This design was run with modified .lib files in place of the original ASAP7 PDK's. Gate delays, capacitances and power were changed (see the excerpt below), so these are not the results of the original ASAP7. The PDK's .lef, .gds and wire RC files are unchanged.

## src/rtl/conv_pkg.sv

```systemverilog
// Shared types and helpers for the streaming 2-D convolution engine.
package conv_pkg;

    typedef enum logic [1:0] {
        IDLE,
        RUN,
        FLUSH
    } state_e;

    // Accumulator width that holds a full K*K sum of products without overflow.
    function automatic int acc_w(input int data_w, input int coef_w, input int k);
        return data_w + coef_w + 1 + $clog2(k * k);
    endfunction

    // Clamp a sign-extended value into the signed range of an out_w-bit result.
    function automatic logic signed [63:0] saturate(input logic signed [63:0] v,
                                                    input int               out_w);
        logic signed [63:0] hi;
        logic signed [63:0] lo;
        hi = (64'sd1 <<< (out_w - 1)) - 64'sd1;
        lo = -(64'sd1 <<< (out_w - 1));
        if (v > hi)      return hi;
        else if (v < lo) return lo;
        else             return v;
    endfunction

endpackage

```

## src/rtl/conv_line_buffer.sv

```systemverilog
// K-1 row delay lines plus the K x K window register; advances one pixel per enable.
module conv_line_buffer #(
    parameter int IMG_W  = 128,
    parameter int K      = 3,
    parameter int DATA_W = 8
) (
    input  logic                          clk,
    input  logic                          en_i,
    input  logic [DATA_W-1:0]             pix_i,
    output logic [K*K-1:0][DATA_W-1:0]    win_o
);

    logic [DATA_W-1:0]          line_q [K-1][IMG_W];
    logic [DATA_W-1:0]          tap    [K];
    logic [K*K-1:0][DATA_W-1:0] win_q;

    // tap[j] is the pixel in the same column j rows above the incoming one.
    always_comb begin
        tap[0] = pix_i;
        for (int j = 1; j < K; j++) tap[j] = line_q[j-1][IMG_W-1];
    end

    // NOTE: storage has no reset; window validity comes from the counters in the top.
    always_ff @(posedge clk) begin
        if (en_i) begin
            for (int j = 0; j < K - 1; j++) begin
                line_q[j][0] <= tap[j];
                for (int i = 1; i < IMG_W; i++) line_q[j][i] <= line_q[j][i-1];
            end
            for (int r = 0; r < K; r++) begin
                for (int c = 0; c < K - 1; c++) win_q[r*K + c] <= win_q[r*K + c + 1];
                win_q[r*K + K - 1] <= tap[K-1-r];
            end
        end
    end

    assign win_o = win_q;

endmodule

```

## src/rtl/conv2d_stream.sv

```systemverilog
// Streaming K x K convolution: counters, FSM, coefficient file and a 3-stage MAC pipeline.
module conv2d_stream
    import conv_pkg::*;
#(
    parameter int IMG_W  = 128,
    parameter int IMG_H  = 128,
    parameter int K      = 3,
    parameter int DATA_W = 8,
    parameter int COEF_W = 8,
    parameter int OUT_W  = 16
) (
    input  logic                                         clk,
    input  logic                                         rst,
    input  logic                                         coef_we,
    input  logic [$clog2(K*K)-1:0]                       coef_addr,
    input  logic signed [COEF_W-1:0]                     coef_data,
    input  logic [$clog2(acc_w(DATA_W, COEF_W, K))-1:0]  shift,
    input  logic                                         in_valid,
    output logic                                         in_ready,
    input  logic [DATA_W-1:0]                            in_data,
    output logic                                         out_valid,
    input  logic                                         out_ready,
    output logic signed [OUT_W-1:0]                      out_data,
    output logic                                         out_sat,
    output logic                                         out_last,
    output logic                                         frame_done,
    output logic                                         busy
);

    localparam int NTAP   = K * K;
    localparam int ACC_W  = acc_w(DATA_W, COEF_W, K);
    localparam int PROD_W = DATA_W + COEF_W + 1;
    localparam int SH_W   = $clog2(ACC_W);
    localparam int COL_W  = $clog2(IMG_W);
    localparam int ROW_W  = $clog2(IMG_H);

    state_e                       state_q, state_d;
    logic [COL_W-1:0]             col_q;
    logic [ROW_W-1:0]             row_q;
    logic [SH_W-1:0]              shift_q;
    logic signed [COEF_W-1:0]     coef_q [NTAP];
    logic [NTAP-1:0][DATA_W-1:0]  win;
    logic signed [PROD_W-1:0]     prod_q [NTAP];
    logic                         v1_q, last1_q, v2_q, last2_q;
    logic                         out_valid_q, out_sat_q, out_last_q, frame_done_q;
    logic signed [OUT_W-1:0]      out_data_q;
    logic signed [ACC_W-1:0]      acc, acc_sh;
    logic signed [63:0]           clamped;
    logic                         stall, accept, last_pix, win_ok, out_hs;

    assign stall    = out_valid_q && !out_ready;
    assign in_ready = !rst && (state_q != FLUSH) && !stall;
    assign accept   = in_valid && in_ready;
    assign out_hs   = out_valid_q && out_ready;
    assign last_pix = (row_q == ROW_W'(IMG_H - 1)) && (col_q == COL_W'(IMG_W - 1));
    assign win_ok   = (row_q >= ROW_W'(K - 1)) && (col_q >= COL_W'(K - 1));

    always_ff @(posedge clk) begin
        if (rst) state_q <= IDLE;
        else     state_q <= state_d;
    end

    // NOTE: default first so every path assigns state_d and no latch is inferred.
    always_comb begin
        state_d = state_q;
        case (state_q)
            IDLE:    if (accept) state_d = RUN;
            RUN:     if (accept && last_pix) state_d = FLUSH;
            FLUSH:   if (out_hs && out_last_q) state_d = IDLE;
            default: state_d = IDLE;
        endcase
    end

    // NOTE: sequential state always uses non-blocking assignments.
    always_ff @(posedge clk) begin
        if (rst) begin
            col_q <= '0;
            row_q <= '0;
        end else if (accept) begin
            if (col_q == COL_W'(IMG_W - 1)) begin
                col_q <= '0;
                row_q <= last_pix ? '0 : row_q + ROW_W'(1);
            end else begin
                col_q <= col_q + COL_W'(1);
            end
        end
    end

    always_ff @(posedge clk) begin
        if (rst)                            shift_q <= '0;
        else if (state_q == IDLE && accept) shift_q <= shift;
    end

    // Writes only land in IDLE, so a running frame sees a frozen coefficient set.
    always_ff @(posedge clk) begin
        if (rst) begin
            for (int i = 0; i < NTAP; i++) coef_q[i] <= '0;
        end else if (coef_we && state_q == IDLE && int'(coef_addr) < NTAP) begin
            coef_q[coef_addr] <= coef_data;
        end
    end

    conv_line_buffer #(
        .IMG_W  (IMG_W),
        .K      (K),
        .DATA_W (DATA_W)
    ) u_line_buffer (
        .clk   (clk),
        .en_i  (accept),
        .pix_i (in_data),
        .win_o (win)
    );

    always_ff @(posedge clk) begin
        if (!stall && v1_q) begin
            for (int i = 0; i < NTAP; i++)
                prod_q[i] <= PROD_W'($signed({1'b0, win[i]})) * PROD_W'(coef_q[i]);
        end
    end

    // NOTE: blocking assignments here build a combinational adder chain.
    always_comb begin
        acc = '0;
        for (int i = 0; i < NTAP; i++) acc = acc + ACC_W'(prod_q[i]);
        acc_sh  = acc >>> shift_q;
        clamped = saturate(64'(acc_sh), OUT_W);
    end

    always_ff @(posedge clk) begin
        if (rst) begin
            v1_q        <= 1'b0;
            last1_q     <= 1'b0;
            v2_q        <= 1'b0;
            last2_q     <= 1'b0;
            out_valid_q <= 1'b0;
            out_last_q  <= 1'b0;
            out_sat_q   <= 1'b0;
            out_data_q  <= '0;
        end else if (!stall) begin
            v1_q        <= accept && win_ok;
            last1_q     <= accept && last_pix;
            v2_q        <= v1_q;
            last2_q     <= last1_q;
            out_valid_q <= v2_q;
            out_last_q  <= last2_q;
            if (v2_q) begin
                out_data_q <= clamped[OUT_W-1:0];
                out_sat_q  <= (clamped != 64'(acc_sh));
            end
        end
    end

    always_ff @(posedge clk) begin
        if (rst) frame_done_q <= 1'b0;
        else     frame_done_q <= out_hs && out_last_q;
    end

    assign out_valid  = out_valid_q;
    assign out_data   = out_data_q;
    assign out_sat    = out_sat_q;
    assign out_last   = out_last_q;
    assign frame_done = frame_done_q;
    assign busy       = (state_q != IDLE);

endmodule

```

## config.mk

```make
export PLATFORM = asap7
export DESIGN_NAME = conv2d_stream
export DESIGN_NICKNAME = d
export VERILOG_FILES = /design/src/rtl/conv_pkg.sv /design/src/rtl/conv_line_buffer.sv /design/src/rtl/conv2d_stream.sv
export SDC_FILE = /design/constraint.sdc
export NUM_CORES = 2
export LEC_CHECK = 0
export ABC_CLOCK_PERIOD_IN_PS = 1460
export BUFFER_PORTS_ARGS = -buffer_cell BUFx2_ASAP7_75t_R
export CAP_MARGIN = 20
export CORE_MARGIN = 2
export CORE_UTILIZATION = 35
export CORNER = TC
export CTS_CLUSTER_DIAMETER = 15
export DETAILED_ROUTE_END_ITERATION = 7
export GPL_ROUTABILITY_DRIVEN = 0
export PLACE_DENSITY = 0.57
export SETUP_SLACK_MARGIN = 30.0
export SYNTH_ARGS = -nofsm -noshare
export SYNTH_HDL_FRONTEND = slang
export SYNTH_SLANG_ARGS = --single-unit
export TC_NLDM_LIB_FILES = /design/modified/asap7sc7p5t_AO_RVT_TT_nldm_211120.lib /design/modified/asap7sc7p5t_INVBUF_RVT_TT_nldm_220122.lib /design/modified/asap7sc7p5t_OA_RVT_TT_nldm_211120.lib /design/modified/asap7sc7p5t_SIMPLE_RVT_TT_nldm_211120.lib /design/modified/asap7sc7p5t_SEQ_RVT_TT_nldm_220123.lib
```

## constraint.sdc

```tcl
# times in ps, capacitances in fF
create_clock -name clk -period 1460 [get_ports clk]
set_clock_uncertainty 15 [all_clocks]
set_input_delay 365 -clock clk [delete_from_list [all_inputs] [get_ports clk]]
set_output_delay 365 -clock clk [all_outputs]
set_load 0.5 [all_outputs]
```

## asap7_excerpts/config.mk

```make
# From asap7/config.mk (excerpt)
# A value set with ?= is a default, which the design's own settings replace.
export DONT_USE_CELLS          = *x1p*_ASAP7* *xp*_ASAP7*
export DONT_USE_CELLS          += SDF* ICG*
export PLACE_DENSITY ?= 0.60
export MIN_ROUTING_LAYER       ?= M2
export MIN_CLK_ROUTING_LAYER   ?= M4
export MAX_ROUTING_LAYER       ?= M7
```

## asap7_excerpts/tech.lef

```lef
# From asap7/lef/asap7_tech_1x_201209.lef (excerpt)
LAYER M1
  TYPE ROUTING ;
  DIRECTION VERTICAL ;
  PITCH 0.036 ;
  WIDTH 0.018 ;
END M1
LAYER M2
  TYPE ROUTING ;
  DIRECTION HORIZONTAL ;
  WIDTH 0.018 ;
  PITCH 0.045 0.036 ;
END M2
LAYER M3
  TYPE ROUTING ;
  DIRECTION VERTICAL ;
  PITCH 0.036 ;
  WIDTH 0.018 ;
END M3
LAYER M4
  TYPE ROUTING ;
  DIRECTION HORIZONTAL ;
  PITCH 0.048 ;
  WIDTH 0.024 ;
END M4
LAYER M5
  TYPE ROUTING ;
  DIRECTION VERTICAL ;
  PITCH 0.048 ;
  WIDTH 0.024 ;
END M5
LAYER M6
  TYPE ROUTING ;
  DIRECTION HORIZONTAL ;
  PITCH 0.064 ;
  WIDTH 0.032 ;
END M6
LAYER M7
  TYPE ROUTING ;
  DIRECTION VERTICAL ;
  PITCH 0.064 ;
  WIDTH 0.032 ;
  TYPE ROUTING ;
  DIRECTION VERTICAL ;
END M7
# From asap7/lef/asap7sc7p5t_28_R_1x_220121a.lef (excerpt)
SITE asap7sc7p5t
  CLASS CORE ;
  SIZE 0.054 BY 0.270 ;
END asap7sc7p5t
```

## asap7_excerpts/setRC.tcl

```tcl
# From asap7/setRC.tcl (excerpt)
# kohm/um and fF/um, for estimates until the routed wires are extracted.
set_layer_rc -layer M2 -resistance 4.62311E-02 -capacitance 1.84542E-01
set_layer_rc -layer M3 -resistance 3.63251E-02 -capacitance 1.53955E-01
set_layer_rc -layer M4 -resistance 2.03083E-02 -capacitance 1.89434E-01
set_layer_rc -layer M5 -resistance 1.93005E-02 -capacitance 1.71593E-01
set_layer_rc -layer M6 -resistance 1.18619E-02 -capacitance 1.76146E-01
set_layer_rc -layer M7 -resistance 1.25311E-02 -capacitance 1.47030E-01
set_wire_rc -signal -resistance 3.23151E-02 -capacitance 1.73323E-01
set_wire_rc -clock -resistance 5.13971E-02 -capacitance 1.44549E-01
```

## asap7_excerpts/modified/cells.lib

```liberty
/* modified .lib (not the original values) */
/* Excerpt of the modified library that the flow read. It holds, for a selection of cell families,
   the type with the most total area after synthesis. It also covers part of the worst setup path
   after layout. Some of that path's arcs have their delay table, with only the index points near
   the path's slews and loads. Of an arc's conditions, only those that set its delay on the path are
   kept. The other tables are samples, cut to their first index points. Units and nominal
   conditions, the same in each file, are given once. Everything else is left out. */
/* /design/modified/asap7sc7p5t_AO_RVT_TT_nldm_211120.lib (modified) */
library (asap7sc7p5t_AO_RVT_TT_nldm_211120) {
  delay_model : table_lookup;
  capacitive_load_unit (1,ff);
  leakage_power_unit : "1pW";
  time_unit : "1ps";
  voltage_unit : "1V";
  input_threshold_pct_fall : 50;
  input_threshold_pct_rise : 50;
  nom_voltage : 0.7;
  output_threshold_pct_fall : 50;
  output_threshold_pct_rise : 50;
  slew_lower_threshold_pct_fall : 10;
  slew_lower_threshold_pct_rise : 10;
  slew_upper_threshold_pct_fall : 90;
  slew_upper_threshold_pct_rise : 90;
  lu_table_template (delay_template_7x7_x1) {
    variable_1 : input_net_transition;
    variable_2 : total_output_net_capacitance;
  }
  power_lut_template (power_template_7x7_x1) {
    variable_1 : input_transition_time;
    variable_2 : total_output_net_capacitance;
  }
  cell (AOI211x1_ASAP7_75t_R) {
    area : 0.17496;
    pin (Y) {
      direction : output;
      function : "(!A1 * !B * !C) + (!A2 * !B * !C)";
      timing () {
        related_pin : "B";
        timing_sense : negative_unate;
        timing_type : combinational;
        when : "(!A1 * A2 * !C)";
        cell_rise (delay_template_7x7_x1) {
          index_1 ("20, 40, 80, 160");
          index_2 ("0.72, 1.44, 2.88");
          values ( \
            "26.3748, 33.1949, 46.5016", \
            "31.9062, 40.0806, 54.4961", \
            "39.8406, 50.0049, 67.3394", \
            "49.9125, 63.2781, 85.5023" \
          );
        }
      }
    }
    pin (A1) {
      direction : input;
      capacitance : 0.763857;
    }
    pin (A2) {
      direction : input;
      capacitance : 0.841704;
    }
    pin (B) {
      direction : input;
      capacitance : 0.819025;
    }
    pin (C) {
      direction : input;
      capacitance : 0.896697;
    }
  }
  cell (AOI21x1_ASAP7_75t_R) {
    area : 0.11664;
    leakage_power () {
      value : 93.9497;
    }
    pin (Y) {
      direction : output;
      function : "(!A1 * !B) + (!A2 * !B)";
      internal_power () {
        related_pin : "B";
        when : "(!A1 * !A2)";
        rise_power (power_template_7x7_x1) {
          index_1 ("5, 10, 20");
          index_2 ("0.36, 0.72");
          values ( \
            "0.190243, 0.193203", \
            "0.185934, 0.189616", \
            "0.185737, 0.185692" \
          );
        }
      }
    }
    pin (A1) {
      direction : input;
      capacitance : 1.03464;
    }
    pin (A2) {
      direction : input;
      capacitance : 0.895859;
    }
    pin (B) {
      direction : input;
      capacitance : 1.05496;
    }
  }
}
/* /design/modified/asap7sc7p5t_INVBUF_RVT_TT_nldm_220122.lib (modified) */
library (asap7sc7p5t_INVBUF_RVT_TT_nldm_211120) {
  lu_table_template (delay_template_7x7_x1) {
    variable_1 : input_net_transition;
    variable_2 : total_output_net_capacitance;
  }
  cell (BUFx2_ASAP7_75t_R) {
    area : 0.0729;
    leakage_power () {
      value : 113.234;
    }
    pin (Y) {
      direction : output;
      function : "A";
      timing () {
        related_pin : "A";
        timing_sense : positive_unate;
        timing_type : combinational;
        cell_rise (delay_template_7x7_x1) {
          index_1 ("5, 10, 20");
          index_2 ("1.44, 2.88");
          values ( \
            "16.6249, 19.8799", \
            "18.3701, 21.5566", \
            "21.5415, 24.7495" \
          );
        }
      }
    }
    pin (A) {
      direction : input;
      capacitance : 0.390024;
    }
  }
  cell (INVx1_ASAP7_75t_R) {
    area : 0.04374;
    leakage_power () {
      value : 36.8343;
    }
    pin (Y) {
      direction : output;
      function : "!A";
      timing () {
        related_pin : "A";
        timing_sense : negative_unate;
        timing_type : combinational;
        cell_rise (delay_template_7x7_x1) {
          index_1 ("10, 20, 40, 80, 160");
          index_2 ("0.72, 1.44, 2.88");
          values ( \
            "14.6149, 19.5147, 29.0857", \
            "19.4766, 25.6512, 35.5565", \
            "26.359, 34.7736, 47.4366", \
            "35.4208, 47.2471, 65.0844", \
            "47.9895, 64.3519, 89.1425" \
          );
        }
      }
    }
    pin (A) {
      direction : input;
      capacitance : 0.557935;
    }
  }
}
/* /design/modified/asap7sc7p5t_OA_RVT_TT_nldm_211120.lib (modified) */
library (asap7sc7p5t_OA_RVT_TT_nldm_211120) {
  lu_table_template (delay_template_7x7_x1) {
    variable_1 : input_net_transition;
    variable_2 : total_output_net_capacitance;
  }
  cell (OA21x2_ASAP7_75t_R) {
    area : 0.10206;
    leakage_power () {
      value : 147.592;
    }
    pin (Y) {
      direction : output;
      function : "(A1 * B) + (A2 * B)";
      timing () {
        related_pin : "A2";
        timing_sense : positive_unate;
        timing_type : combinational;
        cell_fall (delay_template_7x7_x1) {
          index_1 ("20, 40, 80, 160");
          index_2 ("1.44, 2.88");
          values ( \
            "34.1987, 38.3892", \
            "41.4812, 45.6959", \
            "51.9442, 56.4183", \
            "66.5976, 71.4046" \
          );
        }
      }
    }
    pin (A1) {
      direction : input;
      capacitance : 0.393826;
    }
    pin (A2) {
      direction : input;
      capacitance : 0.415273;
    }
    pin (B) {
      direction : input;
      capacitance : 0.406584;
    }
  }
}
/* /design/modified/asap7sc7p5t_SIMPLE_RVT_TT_nldm_211120.lib (modified) */
library (asap7sc7p5t_SIMPLE_RVT_TT_nldm_211120) {
  lu_table_template (delay_template_7x7_x1) {
    variable_1 : input_net_transition;
    variable_2 : total_output_net_capacitance;
  }
  power_lut_template (power_template_7x7_x1) {
    variable_1 : input_transition_time;
    variable_2 : total_output_net_capacitance;
  }
  cell (AND2x2_ASAP7_75t_R) {
    area : 0.08748;
    leakage_power () {
      value : 182.739;
    }
    pin (Y) {
      direction : output;
      function : "(A * B)";
      timing () {
        related_pin : "A";
        timing_sense : positive_unate;
        timing_type : combinational;
        cell_rise (delay_template_7x7_x1) {
          index_1 ("5, 10, 20");
          index_2 ("1.44, 2.88");
          values ( \
            "18.4443, 21.8454", \
            "19.594, 22.9849", \
            "21.7853, 25.1703" \
          );
        }
      }
      internal_power () {
        related_pin : "B";
        rise_power (power_template_7x7_x1) {
          index_1 ("5, 10");
          index_2 ("1.44, 2.88");
          values ( \
            "0.169844, 0.177533", \
            "0.166564, 0.174168" \
          );
        }
      }
    }
    pin (A) {
      direction : input;
      capacitance : 0.44466;
    }
    pin (B) {
      direction : input;
      capacitance : 0.484216;
    }
  }
  cell (FAx1_ASAP7_75t_R) {
    area : 0.20412;
    leakage_power () {
      value : 303.43;
    }
    pin (CON) {
      direction : output;
      function : "(!A * !B) + (!A * !CI) + (!B * !CI)";
    }
    pin (SN) {
      direction : output;
      function : "(A * B * !CI) + (A * !B * CI) + (!A * B * CI) + (!A * !B * !CI)";
      timing () {
        related_pin : "A";
        timing_sense : non_unate;
        timing_type : combinational;
        cell_fall (delay_template_7x7_x1) {
          index_1 ("20, 40");
          index_2 ("0.72, 1.44, 2.88");
          values ( \
            "44.6585, 59.1931, 87.8809", \
            "49.9172, 64.6984, 93.5409" \
          );
        }
      }
    }
    pin (A) {
      direction : input;
      capacitance : 1.79042;
    }
    pin (B) {
      direction : input;
      capacitance : 1.95678;
    }
    pin (CI) {
      direction : input;
      capacitance : 1.46457;
    }
  }
  cell (NAND2x1_ASAP7_75t_R) {
    area : 0.08748;
    leakage_power () {
      value : 65.6896;
    }
    pin (Y) {
      direction : output;
      function : "(!A) + (!B)";
      timing () {
        related_pin : "B";
        timing_sense : negative_unate;
        timing_type : combinational;
        cell_rise (delay_template_7x7_x1) {
          index_1 ("20, 40, 80, 160");
          index_2 ("2.88, 5.76");
          values ( \
            "27.1818, 40.9805", \
            "35.8634, 50.1794", \
            "48.8232, 67.059", \
            "67.2269, 92.5433" \
          );
        }
      }
    }
    pin (A) {
      direction : input;
      capacitance : 0.950576;
    }
    pin (B) {
      direction : input;
      capacitance : 0.950718;
    }
  }
  cell (NOR2x1_ASAP7_75t_R) {
    area : 0.08748;
    leakage_power () {
      value : 95.1928;
    }
    pin (Y) {
      direction : output;
      function : "(!A * !B)";
      timing () {
        related_pin : "A";
        timing_sense : negative_unate;
        timing_type : combinational;
        cell_rise (delay_template_7x7_x1) {
          index_1 ("5, 10, 20");
          index_2 ("0.72, 1.44, 2.88");
          values ( \
            "8.64141, 11.2537, 16.3999", \
            "10.0414, 12.6743, 17.8473", \
            "12.2642, 15.1939, 20.3946" \
          );
        }
      }
    }
    pin (A) {
      direction : input;
      capacitance : 0.720979;
    }
    pin (B) {
      direction : input;
      capacitance : 0.73237;
    }
  }
  cell (OR2x2_ASAP7_75t_R) {
    area : 0.08748;
    leakage_power () {
      value : 208.759;
    }
    pin (Y) {
      direction : output;
      function : "(A) + (B)";
    }
    pin (A) {
      direction : input;
      capacitance : 0.511784;
    }
    pin (B) {
      direction : input;
      capacitance : 0.525972;
    }
  }
  cell (OR4x1_ASAP7_75t_R) {
    area : 0.10206;
    pin (Y) {
      direction : output;
      function : "(A) + (B) + (C) + (D)";
      timing () {
        related_pin : "D";
        timing_sense : positive_unate;
        timing_type : combinational;
        cell_fall (delay_template_7x7_x1) {
          index_1 ("10, 20, 40");
          index_2 ("2.88, 5.76");
          values ( \
            "81.2124, 99.7802", \
            "84.3785, 102.935", \
            "90.0349, 108.585" \
          );
        }
      }
    }
    pin (A) {
      direction : input;
      capacitance : 0.602137;
    }
    pin (B) {
      direction : input;
      capacitance : 0.557374;
    }
    pin (C) {
      direction : input;
      capacitance : 0.553255;
    }
    pin (D) {
      direction : input;
      capacitance : 0.572904;
    }
  }
  cell (XNOR2x2_ASAP7_75t_R) {
    area : 0.16038;
    leakage_power () {
      value : 274.383;
    }
    pin (Y) {
      direction : output;
      function : "(A * B) + (!A * !B)";
      timing () {
        related_pin : "B";
        timing_sense : positive_unate;
        timing_type : combinational;
        when : "A";
        cell_fall (delay_template_7x7_x1) {
          index_1 ("80, 160, 320");
          index_2 ("1.44, 2.88");
          values ( \
            "47.4575, 51.8123", \
            "59.188, 63.8967", \
            "75.8594, 81.1019" \
          );
        }
      }
    }
    pin (A) {
      direction : input;
      capacitance : 1.01156;
    }
    pin (B) {
      direction : input;
      capacitance : 0.977962;
    }
  }
}
/* /design/modified/asap7sc7p5t_SEQ_RVT_TT_nldm_220123.lib (modified) */
library (asap7sc7p5t_SEQ_RVT_TT_nldm_220123) {
  lu_table_template (delay_template_7x7) {
    variable_1 : input_net_transition;
    variable_2 : total_output_net_capacitance;
  }
  power_lut_template (passive_power_template_7x1) {
    variable_1 : input_transition_time;
  }
  cell (DFFHQNx1_ASAP7_75t_R) {
    area : 0.2916;
    leakage_power () {
      value : 153.924;
    }
    pin (QN) {
      direction : output;
      function : "IQN";
      timing () {
        related_pin : "CLK";
        timing_sense : non_unate;
        timing_type : rising_edge;
        cell_fall (delay_template_7x7) {
          index_1 ("10, 20");
          index_2 ("0.72, 1.44, 2.88");
          values ( \
            "46.6639, 51.8428, 60.0763", \
            "49.9026, 55.083, 63.3148" \
          );
        }
      }
    }
    pin (CLK) {
      direction : input;
      capacitance : 0.479483;
      internal_power () {
        when : "(!D * !QN)";
        fall_power (passive_power_template_7x1) {
          index_1 ("5, 10");
          values ( \
            "0.677128, 0.673078" \
          );
        }
      }
    }
    pin (D) {
      direction : input;
      capacitance : 0.56441;
    }
    ff (IQN,IQNN) {
      clocked_on : "CLK";
      next_state : "!D";
    }
  }
}
```

Results with the modified .lib:
Word-level counts from Yosys, hierarchy flattened
Memories as Yosys holds them, arrays and structs flattened.
Cells that the tools add are included.
W data, S select, Z words.
- flip-flop bits (word level): 117
- memory bits (writable): 2273
- bits of input ports: 30
- memories kept: 3
- add/subtract/negate cells: 10
- multipliers: 9
- order comparisons: 5
- equal/unequal tests: 9
- shift-type cells: 1
- mux-type cells: 20
- bitwise operators: 1
- reductions and logical operators: 23
- memories (memory ; depth ; width ; rd ports ; clocked after memory_dff ; write ports ; line ; text):
    u_line_buffer.line_q ; 2 ; 1024 ; 2 ; 0 ; 2 ; conv_line_buffer.sv:13 ; logic [DATA_W-1:0] line_q [K-1][IMG_W];
    prod_q ; 9 ; 17 ; 9 ; 0 ; 9 ; conv2d_stream.sv:43 ; logic signed [PROD_W-1:0] prod_q [NTAP];
    coef_q ; 9 ; 8 ; 9 ; 0 ; 9 ; conv2d_stream.sv:41 ; logic signed [COEF_W-1:0] coef_q [NTAP];
- operator list (operator ; count):
    $mul A9 B8 Y17 ; 9
    $mux W64 ; 2
    $add A21 B17 Y21 ; 4
    $ne A64 B21 Y1 ; 1
    $add A20 B17 Y21 ; 1
    $gt A21 B16 Y1 const B ; 1
    $lt A21 B16 Y1 const B ; 1
    $sshr A21 B5 Y21 ; 1
    $add A19 B17 Y20 ; 1
    $add A18 B17 Y19 ; 1
    $add A17 B17 Y18 ; 1
    $add A7 B1 Y7 const B ; 2
    $eq A7 B7 Y1 const B ; 2
    $ge A7 B2 Y1 const B ; 2
    $logic_and A1 B1 Y1 ; 14
    $mux W7 ; 2
    $mux W1 ; 10
    $mux W8 ; 1
    $ne A2 B2 Y1 const B ; 4
    $reduce_or A8 Y1 ; 1
    $mux W2 ; 3
    $pmux W2 S3 ; 1
    $lt A4 B4 Y1 const B ; 1
    $mux W4 ; 1
    other kinds (8) ; 11

Depth between registers and ports, before layout
An unclocked memory read counts as a cell.
- word-level depth: 14
- gate-level depth with buffers: 27

Hierarchy
A second synthesis with hierarchy kept.
- cell total of the unflattened synthesis: 14953
- area total of the unflattened synthesis: 1768.029 µm²
- modules (own cells, without submodules) (module ; instances ; cells an instance ; area each (µm²) ; seq. area each (µm²)):
    conv_line_buffer ; 1 ; 10861 ; 1298.743 ; 604.195
    conv2d_stream ; 1 ; 4092 ; 469.286 ; 76.691

Least setup slack after synthesis
Ideal clock, no wire load.
- kind: reg-to-reg
- from: memory prod_q[0][20] in the netlist's numbering
- to: register out_data_q[11], in the netlist out_data[11]
- library setup time: 5.1 ps
- arrival time: 1052.9 ps
- setup slack: 387.0 ps
- cell stages (with the launch flop): 24
- clock period less this slack: 1073.0 ps
- path through: DFFHQNx1 > INVx1 > FAx1 > FAx1 > FAx1 > INVx1 > FAx1 > INVx1 > FAx1 > BUFx2 > MAJx2 > OA21x2 > OR4x1 > NAND2x1 > AO211x2 > AOI21x1 > AOI211x1 > AO211x2 > OA31x2 > BUFx2 > BUFx2 > AOI21x1 > OA21x2 > BUFx2
- RTL lines (element ; line ; text):
    start: declaration ; conv2d_stream.sv:43 ;
    end signal: assignment ; conv2d_stream.sv:147 ; out_data_q <= clamped[OUT_W-1:0];
    end: declaration ; conv2d_stream.sv:46 ; logic signed [OUT_W-1:0] out_data_q;

Cells and area after synthesis, for the excerpt's cell types
- instances and area (library cell ; count ; total area (µm²)):
    DFFHQNx1 ; 2337 ; 681.469
    AOI21x1 ; 2115 ; 246.694
    AND2x2 ; 2238 ; 195.780
    FAx1 ; 469 ; 95.732
    BUFx2 ; 875 ; 63.788
    XNOR2x2 ; 295 ; 47.312
    NOR2x1 ; 524 ; 45.840
    INVx1 ; 808 ; 35.342
    OA21x2 ; 220 ; 22.453
    NAND2x1 ; 155 ; 13.559
    OR2x2 ; 155 ; 13.559
    OR4x1 ; 38 ; 3.878
    AOI211x1 ; 11 ; 1.925
    other types (28) ; 692 ; 80.802
    all cells ; 10932 ; 1548.134

Slew, load and delay along the final worst setup path
Loads are pin plus wire capacitance. Wire resistance can move a delay away from a plain table lookup.
- kind: reg-to-reg
- launch clock arrival: 109.9 ps
- arc by arc (library cell ; arc ; edge in and out ; input wire delay (ps) ; input slew (ps) ; fanout ; load (fF) ; cell delay (ps) ; output arrival (ps)):
    DFFHQNx1 ; CLK -> QN ; rise -> fall ; 0.0 ; 13.0 ; 2 ; 1.77 ; 54.6 ; 164.5
    INVx1 ; A -> Y ; fall -> rise ; 0.2 ; 27.5 ; 1 ; 1.89 ; 32.5 ; 197.2
    FAx1 ; A -> SN ; rise -> fall ; 0.1 ; 39.7 ; 1 ; 2.49 ; 84.6 ; 281.9
    FAx1 ; B -> CON ; fall -> rise ; 0.4 ; 81.8 ; 1 ; 1.82 ; 55.9 ; 338.2
    FAx1 ; CON -> SN ; rise -> fall ; 0.0 ; 67.0 ; 1 ; 1.70 ; 31.6 ; 369.8
    FAx1 ; CI -> SN ; fall -> fall ; 0.2 ; 59.6 ; 1 ; 1.03 ; 61.7 ; 431.7
    INVx1 ; A -> Y ; fall -> rise ; 0.1 ; 42.8 ; 1 ; 2.05 ; 41.1 ; 472.9
    FAx1 ; B -> SN ; rise -> fall ; 0.1 ; 48.7 ; 7 ; 5.94 ; 154.0 ; 627.0
    XNOR2x2 ; B -> Y ; fall -> fall ; 0.6 ; 184.8 ; 3 ; 2.65 ; 65.7 ; 693.3
    OR4x1 ; C -> Y ; fall -> fall ; 0.3 ; 22.8 ; 2 ; 1.48 ; 73.6 ; 767.2
    OR4x1 ; D -> Y ; fall -> fall ; 0.1 ; 32.7 ; 4 ; 3.76 ; 93.3 ; 860.6
    NAND2x1 ; B -> Y ; fall -> rise ; 0.7 ; 60.6 ; 3 ; 2.99 ; 43.0 ; 904.2
    AO211x2 ; A1 -> Y ; rise -> rise ; 0.6 ; 50.0 ; 7 ; 5.78 ; 80.4 ; 985.1
    AOI21x1 ; A2 -> Y ; rise -> fall ; 0.5 ; 51.4 ; 3 ; 2.99 ; 37.7 ; 1023.3
    AOI211x1 ; B -> Y ; fall -> rise ; 0.2 ; 66.4 ; 3 ; 2.41 ; 57.6 ; 1081.1
    AO211x2 ; C -> Y ; rise -> rise ; 0.2 ; 82.4 ; 1 ; 1.03 ; 63.9 ; 1145.3
    OA31x2 ; A3 -> Y ; rise -> rise ; 0.1 ; 19.5 ; 16 ; 16.01 ; 72.1 ; 1217.5
    AOI211x1 ; C -> Y ; rise -> fall ; 3.2 ; 97.0 ; 1 ; 0.62 ; 34.3 ; 1255.0
    OA21x2 ; A2 -> Y ; fall -> fall ; 0.1 ; 52.5 ; 1 ; 0.62 ; 42.3 ; 1297.4
- arrival time: 1297.4 ps
- required time: 1548.9 ps
- setup slack: 251.5 ps

Results with the modified .lib:
==> impl_metrics.tcl <==
set metrics [dict create \
    min_period_ps 1209 \
    cts-root-buf "BUFx16f" \
    routedWlPerCell_um 2.08 \
    required_ps 1549 \
    route.vias.total 79400 \
    instances_no_fill 11200 \
    place_ws_ps 253 \
    netlist_area_um2 1550 \
    synth_simple_gate_area_share_pct 18.6 \
    synth_compound_area_share_pct 20.2 \
    diodes 0 \
    outcome "finished with violations" \
    synth_xor_area_share_pct 3.87 \
    clkLatencyLatePin_ps 118 \
    drive_gt1_share_pct 34.1 \
    clkTransAtPathRegs_ps 14 \
    post-cts-setup-buffers 0 \
    h-tree-depth 4 \
    synth_seq_cells 2337 \
    yosysTopAreaCell "DFFHQNx1" \
    worstPathArrival_ps 1297 \
    grt_usage_pct 5.69 \
    port-buffer-count 51 \
    crit_path_end_kind "flop" \
    finalNetCount 10800 \
    syn_inst 10900 \
    grt_max_degree 147 \
    worstSetupPathType "reg -> reg" \
    power_leakage_uw 1.47 \
    core_um2 4390 \
    synthTopCellsByArea "DFFHQNx1 44%, AOI21x1 16%, AND2x2 13%, FAx1 6.2%, BUFx2 4.1%" \
    async_flop_share_pct 0 \
    synthFlopType "DFFHQNx1" \
    clkSinkCount 2337 \
    ir_drop_uv 20200 \
    drc 0 \
    drt_wl_total_mm 23.4 \
    num_io_pins 52 \
    dp_hpwl_mm 15.5 \
    ys_types 41 \
    synth_comb_area_leader "compound AO/OA/AOI/OAI gates" \
    synthAdderAreaFrac_pct 6.82 \
    grt_pass1_vias 78300 \
    setup_viol 0 \
    post-route-period-util_pct 82.8 \
    rows 245 \
    areaGrowthSynthToFinish_pct 4.06 \
    dp.cells 10900 \
    startpoint_type "flop" \
    crit_fanout 16 \
    setup_slack_ps 251 \
    cts_made_buffers 169 \
    relSlewSlack_pct -21.2 \
    viasPerCell 7.07 \
    hold_viol_final 0 \
    cts_tree "done" \
    worstMarginPinSlew_ps 388 \
    grt_pass1_wl_mm 38.9 \
    postCtsHoldBufs 0 \
    initial_utilization_pct 35.2 \
    power.density_nw_per_um2 6070 \
    violations "slew limit" \
    drt_iter0_drc 2071 \
    syn_nets 11400 \
    grt-ovfl-total 0 \
    drtAntennaViolNets 0 \
    maxCapViolCount 0 \
    hold_class "reg -> reg" \
    die_h_um 70.5 \
    ys_seq_area_share_pct 44.0 \
    yosys.area.top_type_share_pct 44.0 \
    tns_ps 0 \
    finalMaxSlewViolations 69 \
    die_w_um 70.5 \
    syn_area_per_cell_um2 0.142 \
    ys_warn_count 2 \
    grt_setup_unrepaired "no" \
    post_cts_resized 0 \
    clk_path_buf_depth 4 \
    drtPass1Iterations 4 \
    fp.dieArea_um2 4970 \
    fmax_mhz 827 \
]
-- flip-flops by register name, indices dropped and copies added (netlist names), 2 cells and up --
signal,count
coef_q,72
out_data,16
col_q,7
prod_q,148
state_q,2
row_q,7
u_line_buffer.win_o,66
u_line_buffer.line_q,2006
shift_q,5
-- final timing paths --
path	startpoint	to	slack, ps	depth (start not counted)
max	prod_q[0][9]	out_data[0]	251	17
min	u_line_buffer.line_q[0][22]	u_line_buffer.line_q[0][14]	32	1
max reg2reg	prod_q[0][9]	out_data[0]	251	17
min reg2reg	u_line_buffer.line_q[0][22]	u_line_buffer.line_q[0][14]	32	1
-- report_power, final --
| group | internal (µW) | total [µW] | switching [µW] |
|---|---|---|---|
| Combinational | 2790 | 5590 | 2800 |
| Sequential | 2380 | 2440 | 57.4 |
| Clock | 1050 | 1740 | 692 |
| Total | 6220 | 9770 | 3550 |
-- synth_stat cells, drive strengths merged (19+ instances only) --
library cell  count
AO21            140
FA              469
AOI21          2115
OAI21            97
MAJ              75
OR2             155
OR3              99
NOR2            524
BUF             887
OA211            40
AND2           2238
AO221            19
DFFHQN         2337
XNOR2           295
AND3             36
OA21            220
NAND2           155
XOR2             79
INV             809
OR4              38
-- kinds of logic (layout without fill, tap and decap cells) --
group | count (synthesis) | count (layout)
AOI/OAI and AO/OA | 2706 | 2706
adders and majority gates | 544 | 544
xor gates and xnor gates | 374 | 374
DFF | 2337 | 2337
buffers and inverters | 1696 | 1244
and+or+nand+nor | 3275 | 3275
-- layer usage --
layer	track usage (%)	vias up	routed length (µm)
M7	0	-	0
M3	11.6	1816	11400
M1	-	32400	-
M6	0	2	0
M2	14.0	44800	10200
M4	1.00	365	1130
M5	1.05	4	610
-- cells in the final DEF, fill, tap and decap left out, drive strengths merged, types with 16 or more instances in the layout --
cell type,count
DFFHQN,2337
AND2,2238
AOI21,2115
INV,851
NOR2,524
FA,469
BUF,377
XNOR2,295
OA21,220
OR2,155
NAND2,155
AO21,140
OR3,99
OAI21,97
XOR2,79
MAJ,75
OA211,40
OR4,38
AND3,36
AO221,19
OA22,17
CKINVDC,16
-- area by class of cell --
type,instances,area (µm²)
fillers,19000,2780
multi-input cells,6899,767
flip-flops and latches,2337,681
clock buffers,244,84.3
inverters,809,35.4
well taps,737,21.5
repair buffers,133,12.5
clock inverters,58,9.33
-- critical path: stages, from the launching register on --
cell	delay (ps)
DFFHQNx1	55
INVx1	32
FAx1	85
FAx1	87
FAx1	62
INVx1	41
FAx1	154
XNOR2x2	66
OR4x1	74
OR4x1	93
NAND2x1	43
AO211x2	80
AOI21x1	38
AOI211x1	58
AO211x2	64
OA31x2	72
AOI211x1	34
OA21x2	42
-- per-stage QoR --
stage,total power [µW],hold WS [ps],instance area (µm²),util [%]
floorplan,7800,35.0,1550,-
global placement,8030,36.5,1520,34.5
detailed placement,8070,37.2,1520,34.5
CTS,9790,26.9,1610,36.7
global route,10000,30.0,1610,36.7
finish,9770,31.5,1610,36.7
Note: power is estimated with default switching activity, not from simulation.
